`src/rtl/core_bus_arb_pkg.sv`:
```
`default_nettype none
// ============================================================================
// Module      : core_bus_arb_pkg
// Description : Shared state encodings, timeout default and bus RW codes.
// Revision    : 1.0 - initial release
// ============================================================================
package core_bus_arb_pkg;

    localparam int  TIMEOUT_DEFAULT = 255;
    localparam int  BUS_W           = 32;
    localparam int  WDT_W           = 8;

    localparam logic RW_READ  = 1'b0;
    localparam logic RW_WRITE = 1'b1;

    typedef enum logic [1:0] {
        ST_IDLE   = 2'd0,
        ST_GNT_IF = 2'd1,
        ST_GNT_EX = 2'd2
    } arb_state_t;

endpackage : core_bus_arb_pkg
`default_nettype wire

```
`src/rtl/core_bus_wdt.sv`:
```
`default_nettype none
// ============================================================================
// Module      : core_bus_wdt
// Description : Bus wait counter; flags expiry once TIMEOUT waits have elapsed.
// Revision    : 1.0 - initial release
// ============================================================================
module core_bus_wdt
    import core_bus_arb_pkg::*;
#(
    parameter int TIMEOUT = TIMEOUT_DEFAULT
) (
    input  logic clk,
    input  logic rst,
    input  logic clr,
    input  logic en,
    output logic expired
);

    localparam logic [WDT_W-1:0] LIMIT = WDT_W'(TIMEOUT);

    logic [WDT_W-1:0] cnt_q;
    logic [WDT_W-1:0] cnt_d;

    assign expired = (cnt_q == LIMIT);

    // Saturates at the limit so a stuck enable can never wrap back to zero.
    always_comb begin
        cnt_d = cnt_q;
        if (clr) begin
            cnt_d = '0;
        end else if (en && !expired) begin
            cnt_d = cnt_q + 1'b1;
        end
    end

    always_ff @(posedge clk or negedge rst) begin
        if (!rst) begin
            cnt_q <= '0;
        end else begin
            cnt_q <= cnt_d;
        end
    end

endmodule : core_bus_wdt
`default_nettype wire

```
`src/rtl/core_bus_arb.sv`:
```
`default_nettype none
// ============================================================================
// Module      : core_bus_arb
// Description : Fixed-priority (EX over IF) non-preemptive memory bus arbiter.
// Revision    : 1.0 - initial release
// ============================================================================
module core_bus_arb
    import core_bus_arb_pkg::*;
#(
    parameter int TIMEOUT = TIMEOUT_DEFAULT
) (
    input  logic             clk,
    input  logic             rst,
    input  logic             if_req_in,
    input  logic [BUS_W-1:0] if_addr_in,
    output logic [BUS_W-1:0] if_data_out,
    output logic             if_valid_out,
    input  logic             ex_req_in,
    input  logic             ex_rw_in,
    input  logic [BUS_W-1:0] ex_addr_in,
    input  logic [BUS_W-1:0] ex_data_in,
    output logic [BUS_W-1:0] ex_data_out,
    output logic             ex_valid_out,
    output logic             bus_req_out,
    output logic             bus_rw_out,
    output logic [BUS_W-1:0] bus_addr_out,
    output logic [BUS_W-1:0] bus_data_out,
    input  logic [BUS_W-1:0] bus_data_in,
    input  logic             bus_ack_in,
    output logic             hold_flag_out,
    output logic             err_out
);

    arb_state_t       state_q,    state_d;
    logic             bus_req_q,  bus_req_d;
    logic             bus_rw_q,   bus_rw_d;
    logic [BUS_W-1:0] bus_addr_q, bus_addr_d;
    logic [BUS_W-1:0] bus_data_q, bus_data_d;
    logic [BUS_W-1:0] if_data_q,  if_data_d;
    logic             if_valid_q, if_valid_d;
    logic [BUS_W-1:0] ex_data_q,  ex_data_d;
    logic             ex_valid_q, ex_valid_d;
    logic             err_q,      err_d;

    logic             wdt_clr;
    logic             wdt_en;
    logic             wdt_expired;
    logic             unused_addr_lsbs;

    // Bus is word addressed; byte offsets are dropped on the way out.
    assign unused_addr_lsbs = ^{if_addr_in[1:0], ex_addr_in[1:0]};

    assign wdt_clr = (state_q == ST_IDLE);
    assign wdt_en  = (state_q != ST_IDLE) && !bus_ack_in;

    core_bus_wdt #(
        .TIMEOUT (TIMEOUT)
    ) u_wdt (
        .clk     (clk),
        .rst     (rst),
        .clr     (wdt_clr),
        .en      (wdt_en),
        .expired (wdt_expired)
    );

    always_comb begin
        state_d    = state_q;
        bus_req_d  = bus_req_q;
        bus_rw_d   = bus_rw_q;
        bus_addr_d = bus_addr_q;
        bus_data_d = bus_data_q;
        if_data_d  = if_data_q;
        if_valid_d = 1'b0;
        ex_data_d  = ex_data_q;
        ex_valid_d = 1'b0;
        err_d      = err_q;

        case (state_q)
            ST_IDLE: begin
                // A requester is still presenting the finished access during
                // its valid cycle, so it is masked to avoid a double issue.
                if (ex_req_in && !ex_valid_q) begin
                    state_d    = ST_GNT_EX;
                    bus_req_d  = 1'b1;
                    bus_rw_d   = ex_rw_in;
                    bus_addr_d = {ex_addr_in[BUS_W-1:2], 2'b00};
                    bus_data_d = (ex_rw_in == RW_WRITE) ? ex_data_in : '0;
                end else if (if_req_in && !if_valid_q) begin
                    state_d    = ST_GNT_IF;
                    bus_req_d  = 1'b1;
                    bus_rw_d   = RW_READ;
                    bus_addr_d = {if_addr_in[BUS_W-1:2], 2'b00};
                    bus_data_d = '0;
                end
            end
            ST_GNT_IF, ST_GNT_EX: begin
                if (bus_ack_in || wdt_expired) begin
                    state_d    = ST_IDLE;
                    bus_req_d  = 1'b0;
                    bus_rw_d   = 1'b0;
                    bus_addr_d = '0;
                    bus_data_d = '0;
                    if (!bus_ack_in) begin
                        err_d = 1'b1;
                    end
                    if (state_q == ST_GNT_IF) begin
                        if_valid_d = 1'b1;
                        if_data_d  = bus_ack_in ? bus_data_in : '0;
                    end else begin
                        ex_valid_d = 1'b1;
                        if (!bus_ack_in) begin
                            ex_data_d = '0;
                        end else if (bus_rw_q == RW_READ) begin
                            ex_data_d = bus_data_in;
                        end
                    end
                end
            end
            default: begin
                state_d = ST_IDLE;
            end
        endcase
    end

    always_ff @(posedge clk or negedge rst) begin
        if (!rst) begin
            state_q    <= ST_IDLE;
            bus_req_q  <= 1'b0;
            bus_rw_q   <= 1'b0;
            bus_addr_q <= '0;
            bus_data_q <= '0;
            if_data_q  <= '0;
            if_valid_q <= 1'b0;
            ex_data_q  <= '0;
            ex_valid_q <= 1'b0;
            err_q      <= 1'b0;
        end else begin
            state_q    <= state_d;
            bus_req_q  <= bus_req_d;
            bus_rw_q   <= bus_rw_d;
            bus_addr_q <= bus_addr_d;
            bus_data_q <= bus_data_d;
            if_data_q  <= if_data_d;
            if_valid_q <= if_valid_d;
            ex_data_q  <= ex_data_d;
            ex_valid_q <= ex_valid_d;
            err_q      <= err_d;
        end
    end

    assign bus_req_out   = bus_req_q;
    assign bus_rw_out    = bus_rw_q;
    assign bus_addr_out  = bus_addr_q;
    assign bus_data_out  = bus_data_q;
    assign if_data_out   = if_data_q;
    assign if_valid_out  = if_valid_q;
    assign ex_data_out   = ex_data_q;
    assign ex_valid_out  = ex_valid_q;
    assign err_out       = err_q;
    assign hold_flag_out = (ex_req_in & ~ex_valid_q) | (if_req_in & ~if_valid_q);

endmodule : core_bus_arb
`default_nettype wire

```
`config.mk`:
```
export PLATFORM = ihp-sg13g2
export DESIGN_NAME = core_bus_arb
export DESIGN_NICKNAME = d
export VERILOG_FILES = /design/src/rtl/core_bus_arb_pkg.sv /design/src/rtl/core_bus_wdt.sv /design/src/rtl/core_bus_arb.sv
export SDC_FILE = /design/constraint.sdc
export NUM_CORES = 1
export LEC_CHECK = 0
export ABC_CLOCK_PERIOD_IN_PS = 2900
export BUFFER_PORTS_ARGS = -buffer_cell sg13g2_buf_2
export CAP_MARGIN = 20
export CORE_MARGIN = 20
export CORE_UTILIZATION = 32
export CTS_CLUSTER_DIAMETER = 40
export DETAILED_ROUTE_END_ITERATION = 6
export PLACE_DENSITY = 0.52
export SLEW_MARGIN = 15
export SYNTH_ARGS = -nofsm -noshare
export SYNTH_HDL_FRONTEND = slang
export SYNTH_SLANG_ARGS = --single-unit
```
`constraint.sdc`:
```
create_clock -name clk -period 2.9 [get_ports clk]
set_clock_uncertainty 0.2 [all_clocks]
set_input_delay 0.435 -clock clk [delete_from_list [all_inputs] [get_ports clk]]
set_output_delay 0.435 -clock clk [all_outputs]
set_load 0.1 [all_outputs]
```
# [Yosys cells after proc, flatten, opt, wreduce, memory -nomap -nowiden]
# Index checks and enable logic that the tools add are counted.
[word_totals] register_bits=143 output_inout_bits=134 elab_cells=74
[op_classes] n_addsub=1 n_eq_ne=6 n_mux=30 bitwise_logic=7 reduce_logical=19
[op_table] op="32-bit 2-to-1 mux" count=9
[op_table] op="32-bit case mux with 2 select lines" count=2
[op_table] op="8-bit 2-to-1 mux" count=2
[op_table] op="1-bit 2-to-1 mux" count=11
[op_table] op="3-bit AND reduction" count=3
[op_table] op="8-bit by 1-bit adder with 8-bit output, second input constant" count=1
[op_table] op="8-bit equality test, second input constant" count=1
[op_table] op="2-bit 2-to-1 mux" count=3
[op_table] op="2-bit nonzero test" count=3
[op_table] op="1-bit logical AND" count=4
[op_table] op="1-bit zero test" count=4
[op_table] op="2-bit inequality test, second input constant" count=2
[op_table] op="1-bit NOT" count=4
[op_table] op="1-bit case mux with 2 select lines" count=2
[op_table] op="2-bit case mux with 2 select lines" count=1
[op_table] op="4-bit AND reduction" count=1
[op_table] op="3-bit inequality test, second input constant" count=1
[op_table] op="1-bit bitwise AND" count=2
[op_table] op="2-bit by 1-bit equality test with 1-bit output, second input constant" count=1
[op_table] op="2-bit equality test, second input constant" count=1
[op_table] op="2-bit zero test" count=1
[op_table] op="2-bit AND reduction" count=1
[op_table] op="2-bit OR reduction" count=1
[op_table] op="1-bit logical OR" count=1
[op_table] op="1-bit OR" count=1

# [Depth between registers and ports, before layout]
# Gate-level depths: netlist of run 1.
[logic_depth] word_depth=5 depth_mapped=8

# [Cells and area by module]
# A second synthesis of run 1 with hierarchy kept.
[hier_totals] hier_cells=642 area_unflattened_um2=12319.8
[by_module_without_submodules] module="core_bus_arb" n_inst=1 cells_each=596 area_per_inst_um2=11557.7 seq_area_each_um2=6515.5
[by_module_without_submodules] module="core_bus_wdt" n_inst=1 cells_each=46 area_per_inst_um2=762.0 seq_area_each_um2=391.9

# [Least setup slack after synthesis of run 1]
# OpenSTA, ideal clock, no wires.
[synth_path] path_type="register -> output" startpoint="register ex_valid_q, in the netlist ex_valid_out" endpoint="output port hold_flag_out" arrival_time_ns=1.086 t_required_ns=2.265 setup_slack_ns=1.179 path_stages_with_launch=3 path_cell_list="dfrbpq_1 -> nand2b_1 -> nand2_1"
[synth_via] elab_chain_cells=3
[synth_lines] item="start: declaration" line_no="core_bus_arb.sv:42" rtl="logic ex_valid_q, ex_valid_d;"
[synth_lines] item="start signal: assignment" line_no="core_bus_arb.sv:146" rtl="ex_valid_q <= ex_valid_d;"
[synth_lines] item="1-bit NOT" line_no="core_bus_arb.sv:160" rtl="assign hold_flag_out = (ex_req_in & ~ex_valid_q) | (if_req_in & ~if_valid_q);"
[synth_lines] item="1-bit bitwise AND" line_no="core_bus_arb.sv:160"
[synth_lines] item="1-bit OR" line_no="core_bus_arb.sv:160"
[synth_lines] item="end: declaration" line_no="core_bus_arb.sv:30" rtl="output logic hold_flag_out,"
# Every way passes these cells.

# [Worst setup path after layout of run 1]
[layout_path] startpoint="register state_q[1]" endpoint="register ex_data_q[30], in the netlist ex_data_out[30]"
[layout_via] elab_chain_cells=3 elab_cells_between_ends=5 cone_classes="eq/ne: 2; bitwise: 1; reduce/logical: 2"
[layout_lines] item="start: declaration" line_no="core_bus_arb.sv:34" rtl="arb_state_t state_q, state_d;"
[layout_lines] item="start signal: assignment" line_no="core_bus_arb.sv:138" rtl="state_q <= state_d;"
[layout_lines] item="2-bit by 1-bit equality test with 1-bit output / 2-bit equality test (equally long branches)" line_no="core_bus_arb.sv:78, core_bus_arb.sv:106"
[layout_lines] item="2-bit OR reduction / 1-bit NOT (equally long branches)"
[layout_lines] item="4-bit AND reduction (no source line) (*)"
[layout_lines] item="end signal: assignment" line_no="core_bus_arb.sv:145" rtl="ex_data_q <= ex_data_d;"
[layout_lines] item="end: declaration" line_no="core_bus_arb.sv:41" rtl="logic [BUS_W-1:0] ex_data_q, ex_data_d;"
# Every way passes the cells marked *; elsewhere a longest branch is shown, timed or not.
# A chain may end at the register's enable or synchronous reset.

==> qor.yml, run 1 <==
dr.first_iter.drc_count: 207
synth_area_per_cell_um2: 19.80
nNetsFinal: 1073
worst-slew-pin-transition_ps: 283.0
antenna_found_initial: 0
post_route_cells_drive_above_1_share: 0.3379
endpoint_of_the_most_critical_setup_path: "ex_data_out[30]$_DFFE_PN0P_"
cp.arrival_ps: 1850
worstSetupStartpoint: "state_q[1]$_DFFE_PN0P_"
syn2layout_area_growth_pct: 32.13
fp.dieW_um: 232.2
wl_metal3_mm: 12.91
timing.setup.critical_path_class: "flip-flop to flip-flop"
cp_cell_sequence: "nor2b_1 > nand3b_1 > nand4_1 > buf_1 > buf_1 > buf_1 > and2_1"
drt-metal2-wl_mm: 15.49
mostFrequentLayoutCell: "buf_2"
cts_root_buffer: "buf_8"
post_drt_via_cell_ratio: 5.506
crit_path_launch_type: "flip-flop"
rows: 50
track_usage: 0.06987
reg2reg_from: "state_q[1]$_DFFE_PN0P_"
cts_hold_repair.buffers: 0
critical_path_buf_inv_count: 3
cp_data_required_time_ps: 2950
final_hpwl_from_detailed_placement_mm: 23.09
drt_pass1_iterations: 4
layout_common_cells: "buf_2, dfrbpq_1, buf_1"
power.density_nw_per_um2: 715.6
cts.clk_slew.worst_paths_ps: 30
violations: "max-fanout violations"
irDropWorstVdd_v: 0.01025
path_common_cell: "buf_1"
num_vias: 5231
synth.lib_cells_used.distinct: 30
timing.final.crit_share: 0.6189
synth_cells: 597
outcome: "complete, but fails checks"
fp.dieArea_um2: 53910
clock_latency_ps: 370
min_path_type: "input pin to flip-flop"
post_synth_instance_area_um2: 11820
grt-ovfl-total: 0
drt.antenna.violating_nets: 0
slew_headroom: 0.8872
rsz0062_at_grt: "no"
drv_fanout: 1
yosysWarningCount: 1
finalWorstPathRequiredPeriod_ps: 1795
cp.depth: 7
crit_fanout: 7
htree_levels: 5
cts-resized-gates: 0
drt_wl_total_mm: 28.71
cts.path.max_buffers: 3
synth_seq_cells: 141
critPathCaptureType: "flip-flop"
start_util: 0.3257
power.static_leakage_nw: 1392
cts_buffers: 49
timing.critical_path.max_delay_family: "simple AND/OR/NAND/NOR gates"
finalSetupTns_ps: 0
well_tap_count: 0
regToRegEndpoint: "ex_data_out[30]$_DFFE_PN0P_"
cpMaxStageDelayCell: "nand3b_1"
post-cts-setup-buffers: 0
detailedPlace.worstSlack_ps: 806.5
die_h_um: 232.2
pin_count: 268
synth_seq_area_share: 0.5844
placement.io_buffers: 261
rrSetupSlack_ps: 1110
max_freq_ghz: 0.5572
design.core.area_um2: 36290
route.top_layer_used: "Metal4"
drc: 0
grt_first_pass_wirelength_mm: 42.72
gp_routability_congestion: 0.5660
finalHoldViolCount: 0
final_max_slew_viols: 0
first_global_vias: 5780
tritoncts: "done"
ys_dominant_reg_cell: "dfrbpq_1"
metal4_wirelength_um: 311
grt_start_max_net_pins: 17
worstRegToRegCells: 7
setup_ws_ps: 1105
cp_slowest_stage_delay_ps: 260
max_cap_viol_count: 0
setup_viol: 0
tritoncts_num_sinks: 141
antenna_diode_count: 0
drt-wirelength-per-cell_um: 30.23
-- worst reg2reg max path: stages, from the launching register on --
cell and delay, ps:
dfrbpq_1 230, nor2b_1 190, nand3b_1 260, nand4_1 200, buf_1 160, buf_1 170
buf_1 170, and2_1 110
-- power breakdown --
group / switching (mW) / internal, mW
sequential: 0.265 / 3.80
clock: 0.711 / 1.65
combinational: 3.64 / 1.12
-- per-layer routing --
layer	track usage	vias to the layer above
Metal1	-	2782
Metal2	0.1736	2420
Metal3	0.1118	29
Metal4	0.0008066	0
Metal5	0	-
-- registers in the layout, indices dropped and copies added (netlist names) --
name / count
bus_addr_out: 30
bus_data_out: 32
bus_req_out: 1
bus_rw_out: 1
err_out: 1
ex_data_out: 32
ex_valid_out: 1
if_data_out: 32
if_valid_out: 1
state_q: 2
u_wdt.cnt_q: 8
-- cells in the mapped netlist (all sizes together) (5+ instances only) --
master,number,area share
mux2,62,0.095
nand2b,5,0.0038
buf,46,0.059
a21o,35,0.038
o21ai,36,0.028
nor2b,5,0.0038
nor3,34,0.026
nor2,69,0.043
and2,66,0.051
inv,5,0.0023
dfrbpq,141,0.58
nand2,70,0.043
a21oi,8,0.0075
-- how the worst min path moves through the flow --
| stage | from | end | slack, ps | cells after the start |
|---|---|---|---|---|
| floorplan | u_wdt.cnt_q[7]$_DFFE_PN0P_ | u_wdt.cnt_q[7]$_DFFE_PN0P_ | 70 | 2 |
| detailed placement | bus_data_out[22]$_DFFE_PN0P_ | bus_data_out[22]$_DFFE_PN0P_ | 90 | 2 |
| CTS | ex_data_in[8] | bus_data_out[8]$_DFFE_PN0P_ | 7 | 3 |
| finish | ex_data_in[24] | bus_data_out[24]$_DFFE_PN0P_ | 30 | 3 |
| global route | ex_data_in[10] | bus_data_out[10]$_DFFE_PN0P_ | 6 | 3 |
| global placement | bus_req_out$_DFFE_PN0P_ | bus_req_out$_DFFE_PN0P_ | 80 | 2 |
-- cells by family after synthesis --
kind of cell,share of synthesized area
AO/OA/AOI/OAI,0.07368
other,0.0006141
flip-flops,0.5844
AND/OR/NAND/NOR,0.1831
XOR/XNOR,0.001228
buffers and inverters,0.06171
multiplexers,0.09518
-- cell type report --
class | count | area (um2)
clock buffers | 49 | 1504
flip-flops and latches | 141 | 6907
tie cells | 2 | 14.52
inverters | 5 | 27.22
fillers | 2258 | 20670
repair buffers | 336 | 2918
clock inverters | 13 | 70.76
multi-input cells | 404 | 4175
-- per-stage QoR --
step | hold WS (ps) | instance area (um2) | cells | util | total power [mW]
6_report | 26.26 | 15620 | 950 | 0.4304 | 11.18
5_1_grt | 6.358 | 15620 | 950 | 0.4304 | 11.62
4_1_cts | 6.604 | 15620 | 950 | 0.4304 | 11.28
3_3_place_gp | 81.35 | 14040 | 888 | 0.3870 | 8.884
3_5_place_dp | 85.80 | 14040 | 888 | 0.3870 | 8.889
2_1_floorplan | 68.02 | 11830 | 598 | - | 7.919
(Power assumes the default switching activity.)
==> inputs of run 2 (changes only) <==
Settings changed: ABC_CLOCK_PERIOD_IN_PS 2900 to 1500, PLACE_DENSITY 0.52 to 0.54.
Clock period 2.9 ns to 1.5 ns, I/O delays scaled along.
==> run 2 against run 1 <==
The flow still finishes with violations (max-fanout violations). Cell count up 17%. Core utilization up 7.1 points. Total power up 99%. Critical path depth up 1. Non-clock buffer count up 158. Global-route usage up 0.77 points. Critical endpoint is now ex_data_out[19]$_DFFE_PN0P_. Largest cell class unchanged.
==> qor.yml, run 2 (synthesis gave the netlist of run 1 again) <==
detailedPlace.worstSlack_ps: 5.916  # was 806.5 ps
cp.arrival_ps: 1500  # was 1850 ps
die_h_um: 232.2  # unchanged
drt-wirelength-per-cell_um: 28.68  # was 30.23 um
crit_path_launch_type: "input pin"  # was flip-flop
tritoncts: "done"  # unchanged
slew_headroom: 0.8883  # was 0.8872
drt_wl_total_mm: 31.77  # was 28.71 mm
cts_buffers: 49  # unchanged
final_design_area_no_fill_um2: 18200  # was 15,620 um2
grt_first_pass_wirelength_mm: 47.47  # was 42.72 mm
worst-slew-pin-transition_ps: 280.1  # was 283.0 ps
placement.io_buffers: 261  # unchanged
critPathCaptureType: "flip-flop"  # unchanged
drv_fanout: 1  # unchanged
syn2layout_area_growth_pct: 54.01  # was 32.13%
design.core.area_um2: 36290  # unchanged
ff_latch_area_um2: 6907  # unchanged
dr.first_iter.drc_count: 256  # was 207
timing.setup.critical_path_class: "input pin to flip-flop"  # was flip-flop to flip-flop
finalSetupTns_ps: 0  # unchanged
timing.critical_path.max_delay_family: "buffers and inverters"  # was simple AND/OR/NAND/NOR gates
grt_start_max_net_pins: 17  # unchanged
fp.dieW_um: 232.2  # unchanged
cts.clk_slew.worst_paths_ps: 30  # about the same
fillerInstances: 2078  # was 2,258
min_path_type: "input pin to flip-flop"  # unchanged
tritoncts_num_sinks: 141  # unchanged
max_freq_ghz: 0.6952
rows: 50  # unchanged
internal_power_mw: 13.14  # was 6.562 mW
cts.path.max_buffers: 3  # unchanged
timing.final.crit_share: 0.9590
htree_levels: 5  # unchanged
power.density_nw_per_um2: 1219  # was 715.6 nW/um2
fp.dieArea_um2: 53910  # unchanged
crit_fanout: 8  # was 7
antenna_found_initial: 0  # unchanged
critical_path_buf_inv_count: 4  # was 3
post_drt_via_cell_ratio: 5.299  # was 5.506
area_occupied_by_multi_input_gates_um2: 4186  # was 4175 um2
power.share.switching: 0.4078  # was 0.4127
gate_power_share: 0.440  # was 0.426
placed_cells: 918  # was 888
max_cap_viol_count: 0  # unchanged
pin_count: 268  # unchanged
cp_data_required_time_ps: 1560  # was 2950 ps
violations: "max-fanout violations"  # unchanged
first_global_vias: 6395  # was 5,780
seq_power_share: 0.355  # was 0.363
post_route_cells_drive_above_1_share: 0.3294  # was 0.3379
p_clk_frac: 0.206  # was 0.211
start_util: 0.3257  # unchanged
setup_viol: 0  # unchanged
nNetsFinal: 1231  # was 1,073
placement_cell_area_um2: 14540  # was 14,040 um2
path_common_cell: "buf_2"  # was buf_1
mostFrequentLayoutCell: "buf_2"  # unchanged
p_sw_mw: 9.049  # was 4.612 mW
gp_routability_congestion: 0.5672  # was 0.5660
post_layout_nonfiller_instances: 1108  # was 950
drt_pass1_iterations: 4  # unchanged
rsz0062_at_grt: "no"  # unchanged
cpMaxStageDelayCell: "dlygate4sd3_1"  # was nand3b_1
drc: 0  # unchanged
well_tap_count: 0  # unchanged
final_hpwl_from_detailed_placement_mm: 23.09  # about the same
power.static_leakage_nw: 1291  # was 1392 nW
cp_cell_sequence: "dlygate4sd3_1 > buf_2 > nand3b_1 > nor2_2 > nand4_1 > buf_2 > buf_1 > and2_1"  # was nor2b_1 > nand3b_1 > nand4_1 > buf_1 > buf_1 > buf_1 > and2_1
finalWorstPathRequiredPeriod_ps: 1439
layout_common_cells: "buf_2, dfrbpq_1, dlygate4sd3_1"  # was buf_2, dfrbpq_1, buf_1
track_usage: 0.07760  # was 0.06987
cp_slowest_stage_delay_ps: 370  # was 260 ps
irDropWorstVdd_v: 0.01394  # was 0.01025 V
clock_latency_ps: 370  # about the same
drt.antenna.violating_nets: 0  # unchanged
grt-ovfl-total: 0  # unchanged
num_vias: 5871  # was 5,231
setup_ws_ps: 61.49  # was 1105 ps
cts_root_buffer: "buf_8"  # unchanged
finalHoldViolCount: 0  # unchanged
outcome: "complete, but fails checks"  # unchanged
antenna_diode_count: 0  # unchanged
final_max_slew_viols: 0  # unchanged
## run 2: changes by cell type in the layout (fill, tap and decap cells not counted)
| cell | previous run | this run |
|---|---|---|
| dlygate4sd3_1 | 0 | 127 |
| buf_2 | 264 | 288 |
| buf_8 | 33 | 45 |
| buf_1 | 72 | 62 |
| buf_4 | 0 | 5 |
| a21o_1 | 35 | 34 |
| a21o_2 | 0 | 1 |
| nand2_1 | 70 | 69 |
| nand2_2 | 0 | 1 |
| nand2b_1 | 5 | 4 |
| nand2b_2 | 0 | 1 |
## run 2: area by class of cell
| class | instances | area share |
|---|---|---|
| Tie cell | 2 | 0.0007974 |
| Timing Repair Buffer | 494 | 0.3017 |
| Clock inverter | 13 | 0.003888 |
| Clock buffer | 49 | 0.08264 |
| Sequential cell | 141 | 0.3795 |
| Multi-Input combinational cell | 404 | 0.2300 |
| Inverter | 5 | 0.001495 |
## run 2: metal layers
metal	wire length, um	up-vias	track usage
Metal5	0	-	0
Metal4	371	0	0.0008066
Metal3	13830	58	0.1203
Metal2	17570	2706	0.1978
Metal1	-	3107	-
## run 2: path summary, 6_finish.rpt
check                                        from                           end  slack, ps  depth (start not counted)
max reg2reg                ex_valid_out$_DFF_PN0_  bus_addr_out[13]$_DFFE_PN0P_         90                          7
min in group asynchronous                     rst   if_data_out[14]$_DFFE_PN0P_        270                          2
min reg2reg                   err_out$_DFFE_PN0P_           err_out$_DFFE_PN0P_         80                          1
min                                     ex_req_in        state_q[0]$_DFFE_PN0P_         50                          4
max in group asynchronous                     rst   ex_data_out[30]$_DFFE_PN0P_        300                          5
max                                    bus_ack_in   ex_data_out[19]$_DFFE_PN0P_         60                          8
## run 2: power by group through the flow
stage	clock [mW]	sequential [mW]	combinational [mW]
after floorplan	0	13.0	2.31
after global placement	0	7.89	9.58
after detailed placement	0	7.91	9.60
after CTS	4.64	7.89	9.83
after global routing	4.84	8.02	10.2
final	4.56	7.87	9.75
## run 2: timing repair
item                       4_1_cts  5_1_grt
setup buffers                    0        1
hold buffers                   127        0
gates resized for setup          0        3
hold endpoints to repair       134        0
setup endpoints to repair        0       37
## run 2: worst register-to-register path, delay by kind of cell (launching register included)
| kind | cells | stage delay (ps) |
|---|---|---|
| and+or+nand+nor | 3 | 190 |
| buffers and inverters | 3 | 570 |
| muxes | 1 | 160 |
| DFF | 1 | 180 |
## run 2: stage by stage
step	total power [mW]	util	hold slack, ps
final	22.19	0.5016	52.95
after global routing	23.11	0.5016	88.94
after CTS	22.35	0.5011	18.75
after detailed placement	17.51	0.4006	78.14
after global placement	17.47	0.4004	74.69
after floorplan	15.31	-	68.02
==> inputs of run 3 (changes only) <==
--- a/config.mk
+++ b/config.mk
@@ -14,2 +14,3 @@
 export DETAILED_ROUTE_END_ITERATION = 6
+export HOLD_SLACK_MARGIN = 0.1
 export PLACE_DENSITY = 0.54
==> constraint.sdc (replaced) <==
create_clock -name clk -period 1.5 [get_ports clk]
set_clock_uncertainty 0.2 [all_clocks]
set_input_delay 0.075 -clock clk [delete_from_list [all_inputs] [get_ports clk]]
set_output_delay 0.075 -clock clk [all_outputs]
set_load 0.1 [all_outputs]
==> run 3 against run 2 <==
The run still ends with max-fanout violations unresolved. Critical path depth is 2 lower. Sequential cell count is the same. Combinational power barely moved. Sequential share of layout area down 2.4 points. Worst setup slack better by 42 ps. Final area increased by 6.9%.
==> qor.yml, run 3 (synthesis gave the netlist of run 1 again) <==
outcome: "complete, but fails checks"  # unchanged
violations: "max-fanout violations"  # unchanged
antenna_found_initial: 0  # unchanged
drt_pass1_iterations: 4  # unchanged
power.static_leakage_nw: 1249  # was 1291 nW
max_cap_viol_count: 0  # unchanged
syn2layout_area_growth_pct: 64.61  # was 54.01%
tritoncts_num_sinks: 141  # unchanged
dr.first_iter.drc_count: 311  # was 256
worst-slew-pin-transition_ps: 285.1  # was 280.1 ps
cp_cell_sequence: "nor2b_1 > nand3b_1 > buf_4 > buf_1 > mux2_1 > and2_1"  # was dlygate4sd3_1 > buf_2 > nand3b_1 > nor2_2 > nand4_1 > buf_2 > buf_1 > and2_1
rrSetupSlack_ps: 100  # was 90 ps
grt_first_pass_wirelength_mm: 50.04  # was 47.47 mm
timing.setup.critical_path_class: "flip-flop to flip-flop"  # was input pin to flip-flop
finalHoldViolCount: 0  # unchanged
final_max_slew_viols: 0  # unchanged
irDropWorstVdd_v: 0.01325  # was 0.01394 V
cts.path.max_buffers: 3  # unchanged
grt_start_max_net_pins: 17  # unchanged
timing.final.crit_share: 0.9310  # was 0.9590
setup_viol: 0  # unchanged
mostFrequentLayoutCell: "buf_2"  # unchanged
drt.antenna.violating_nets: 0  # unchanged
finalWorstPathRequiredPeriod_ps: 1397  # was 1439 ps
cts_buffers: 49  # unchanged
number_of_instances_on_the_worst_hold_path: 2  # was 4
placed_cells: 914  # was 918
slew_headroom: 0.8863  # was 0.8883
power.share.switching: 0.4052  # was 0.4078
regToRegEndpoint: "ex_data_out[3]$_DFFE_PN0P_"  # was bus_addr_out[13]$_DFFE_PN0P_
cp_data_required_time_ps: 1550  # was 1560 ps
critical_path_buf_inv_count: 2  # was 4
timing.critical_path.max_delay_family: "simple AND/OR/NAND/NOR gates"  # was buffers and inverters
design.core.area_um2: 36290  # unchanged
min_to: "bus_data_out[17]$_DFFE_PN0P_"  # was state_q[0]$_DFFE_PN0P_
cpMaxStageDelayCell: "dfrbpq_1"  # was dlygate4sd3_1
pin_count: 268  # unchanged
placement.io_buffers: 261  # unchanged
p_sw_mw: 9.102  # was 9.049 mW
fp.dieArea_um2: 53910  # unchanged
min_path_type: "flip-flop to flip-flop"  # was input pin to flip-flop
clock_latency_ps: 370  # about the same
rsz0062_at_grt: "no"  # unchanged
cp_slowest_stage_delay_ps: 220  # was 370 ps
drv_fanout: 1  # unchanged
antenna_diode_count: 0  # unchanged
tritoncts: "done"  # unchanged
gp_routability_congestion: 0.5738  # was 0.5672
drt_wl_total_mm: 33.76  # was 31.77 mm
crit_path_launch_type: "flip-flop"  # was input pin
nNetsFinal: 1308  # was 1,231
post-cts-setup-buffers: 0  # unchanged
cp.arrival_ps: 1450  # was 1500 ps
worstRegToRegCells: 6  # was 7
finalSetupTns_ps: 0  # unchanged
critPathCaptureType: "flip-flop"  # unchanged
max_freq_ghz: 0.7161  # was 0.6952 GHz
well_tap_count: 0  # unchanged
rows: 50  # unchanged
reg2reg_from: "state_q[1]$_DFFE_PN0P_"  # was ex_valid_out$_DFF_PN0_
crit_fanout: 8  # unchanged
gate_power_share: 0.446  # was 0.440
seq_power_share: 0.351  # was 0.355
die_h_um: 232.2  # unchanged
start_util: 0.3257  # unchanged
drt-wirelength-per-cell_um: 28.49  # was 28.68 um
post_route_cells_drive_above_1_share: 0.2996  # was 0.3294
final_hpwl_from_detailed_placement_mm: 23.12  # was 23.09 mm
grt-ovfl-total: 0  # unchanged
layout_common_cells: "buf_2, dlygate4sd3_1, dfrbpq_1"  # was buf_2, dfrbpq_1, dlygate4sd3_1
first_global_vias: 6700  # was 6,395
htree_levels: 5  # unchanged
internal_power_mw: 13.36  # was 13.14 mW
fillerInstances: 1938  # was 2,078
cts.clk_slew.worst_paths_ps: 30  # about the same
fp.dieW_um: 232.2  # unchanged
power.density_nw_per_um2: 1154  # was 1219 nW/um2
cts_root_buffer: "buf_8"  # unchanged
worst_hold_startpoint: "bus_data_out[17]$_DFFE_PN0P_"  # was ex_req_in
p_clk_frac: 0.203  # was 0.206
track_usage: 0.08156  # was 0.07760
num_vias: 6290  # was 5,871
post_layout_nonfiller_instances: 1185  # was 1,108
drc: 0  # unchanged
post_drt_via_cell_ratio: 5.308  # was 5.299
-- run 3: cell count changes in the layout (fill, tap and decap cells not counted), moves of 3 or more --
cell	previous run	this run
buf_4	5	2
buf_1	62	66
buf_2	288	283
dlygate4sd3_1	127	209
-- run 3: worst max-delay path by stage --
stage	start	endpoint	slack [ps]	cells after the start
floorplan	ex_valid_out$_DFF_PN0_	bus_rw_out$_DFFE_PN0P_	20	7
global placement	u_wdt.cnt_q[0]$_DFFE_PN0P_	if_data_out[26]$_DFFE_PN0P_	30	5
detailed placement	u_wdt.cnt_q[0]$_DFFE_PN0P_	if_data_out[25]$_DFFE_PN0P_	30	5
CTS	u_wdt.cnt_q[0]$_DFFE_PN0P_	if_data_out[23]$_DFFE_PN0P_	30	5
global route	state_q[0]$_DFFE_PN0P_	bus_data_out[3]$_DFFE_PN0P_	9	6
finish	state_q[1]$_DFFE_PN0P_	ex_data_out[3]$_DFFE_PN0P_	100	6
-- run 3: cell type report --
class | count | area (um2) | area share
Clock inverter | 13 | 70.76 | 0.003637
Multi-Input combinational cell | 404 | 4184 | 0.2151
Timing Repair Buffer | 571 | 6748 | 0.3468
Sequential cell | 141 | 6907 | 0.3550
Inverter | 5 | 27.22 | 0.001399
Tie cell | 2 | 14.52 | 0.0007461
Clock buffer | 49 | 1504 | 0.07731
-- run 3: tightest hold or removal path: stages (launching register included) --
cell and delay, ps:
dfrbpq_1 170, nand2_1 40, o21ai_1 50
-- run 3: power groups by stage --
| stage | sequential, mW | clock (mW) | combinational (mW) |
|---|---|---|---|
| finish | 7.88 | 4.57 | 10.0 |
| global route | 8.03 | 4.83 | 10.5 |
| CTS | 7.89 | 4.64 | 10.0 |
| detailed placement | 7.93 | 0 | 9.54 |
| global placement | 7.91 | 0 | 9.53 |
| floorplan | 13.0 | 0 | 2.30 |
-- run 3: through the flow --
stage | hold slack [ps] | utilization | power [mW] | setup WS [ps] | area, um2
after CTS | 99.89 | 0.5300 | 22.56 | 28.94 | 19230
after floorplan | -29.43 | - | 15.31 | 16.40 | 11830
after global routing | 101.5 | 0.5362 | 23.34 | 9.326 | 19460
after detailed placement | 39.16 | 0.3984 | 17.46 | 26.59 | 14460
final | 95.22 | 0.5362 | 22.46 | 103.5 | 19460
after global placement | 37.04 | 0.3982 | 17.44 | 31.66 | 14450
-- run 3: per-layer routing --
metal,vias up,track usage,routed length [um]
Metal4,0,0.001049,999
Metal3,123,0.1276,14620
Metal5,-,0,0
Metal1,3267,-,-
Metal2,2900,0.2062,18140
-- run 3: repair_timing --
action                                 CTS  global route
resized for setup                        0             3
hold buffers                           196            13
endpoints found under the hold margin  190            13
setup endpoints to repair                0            39
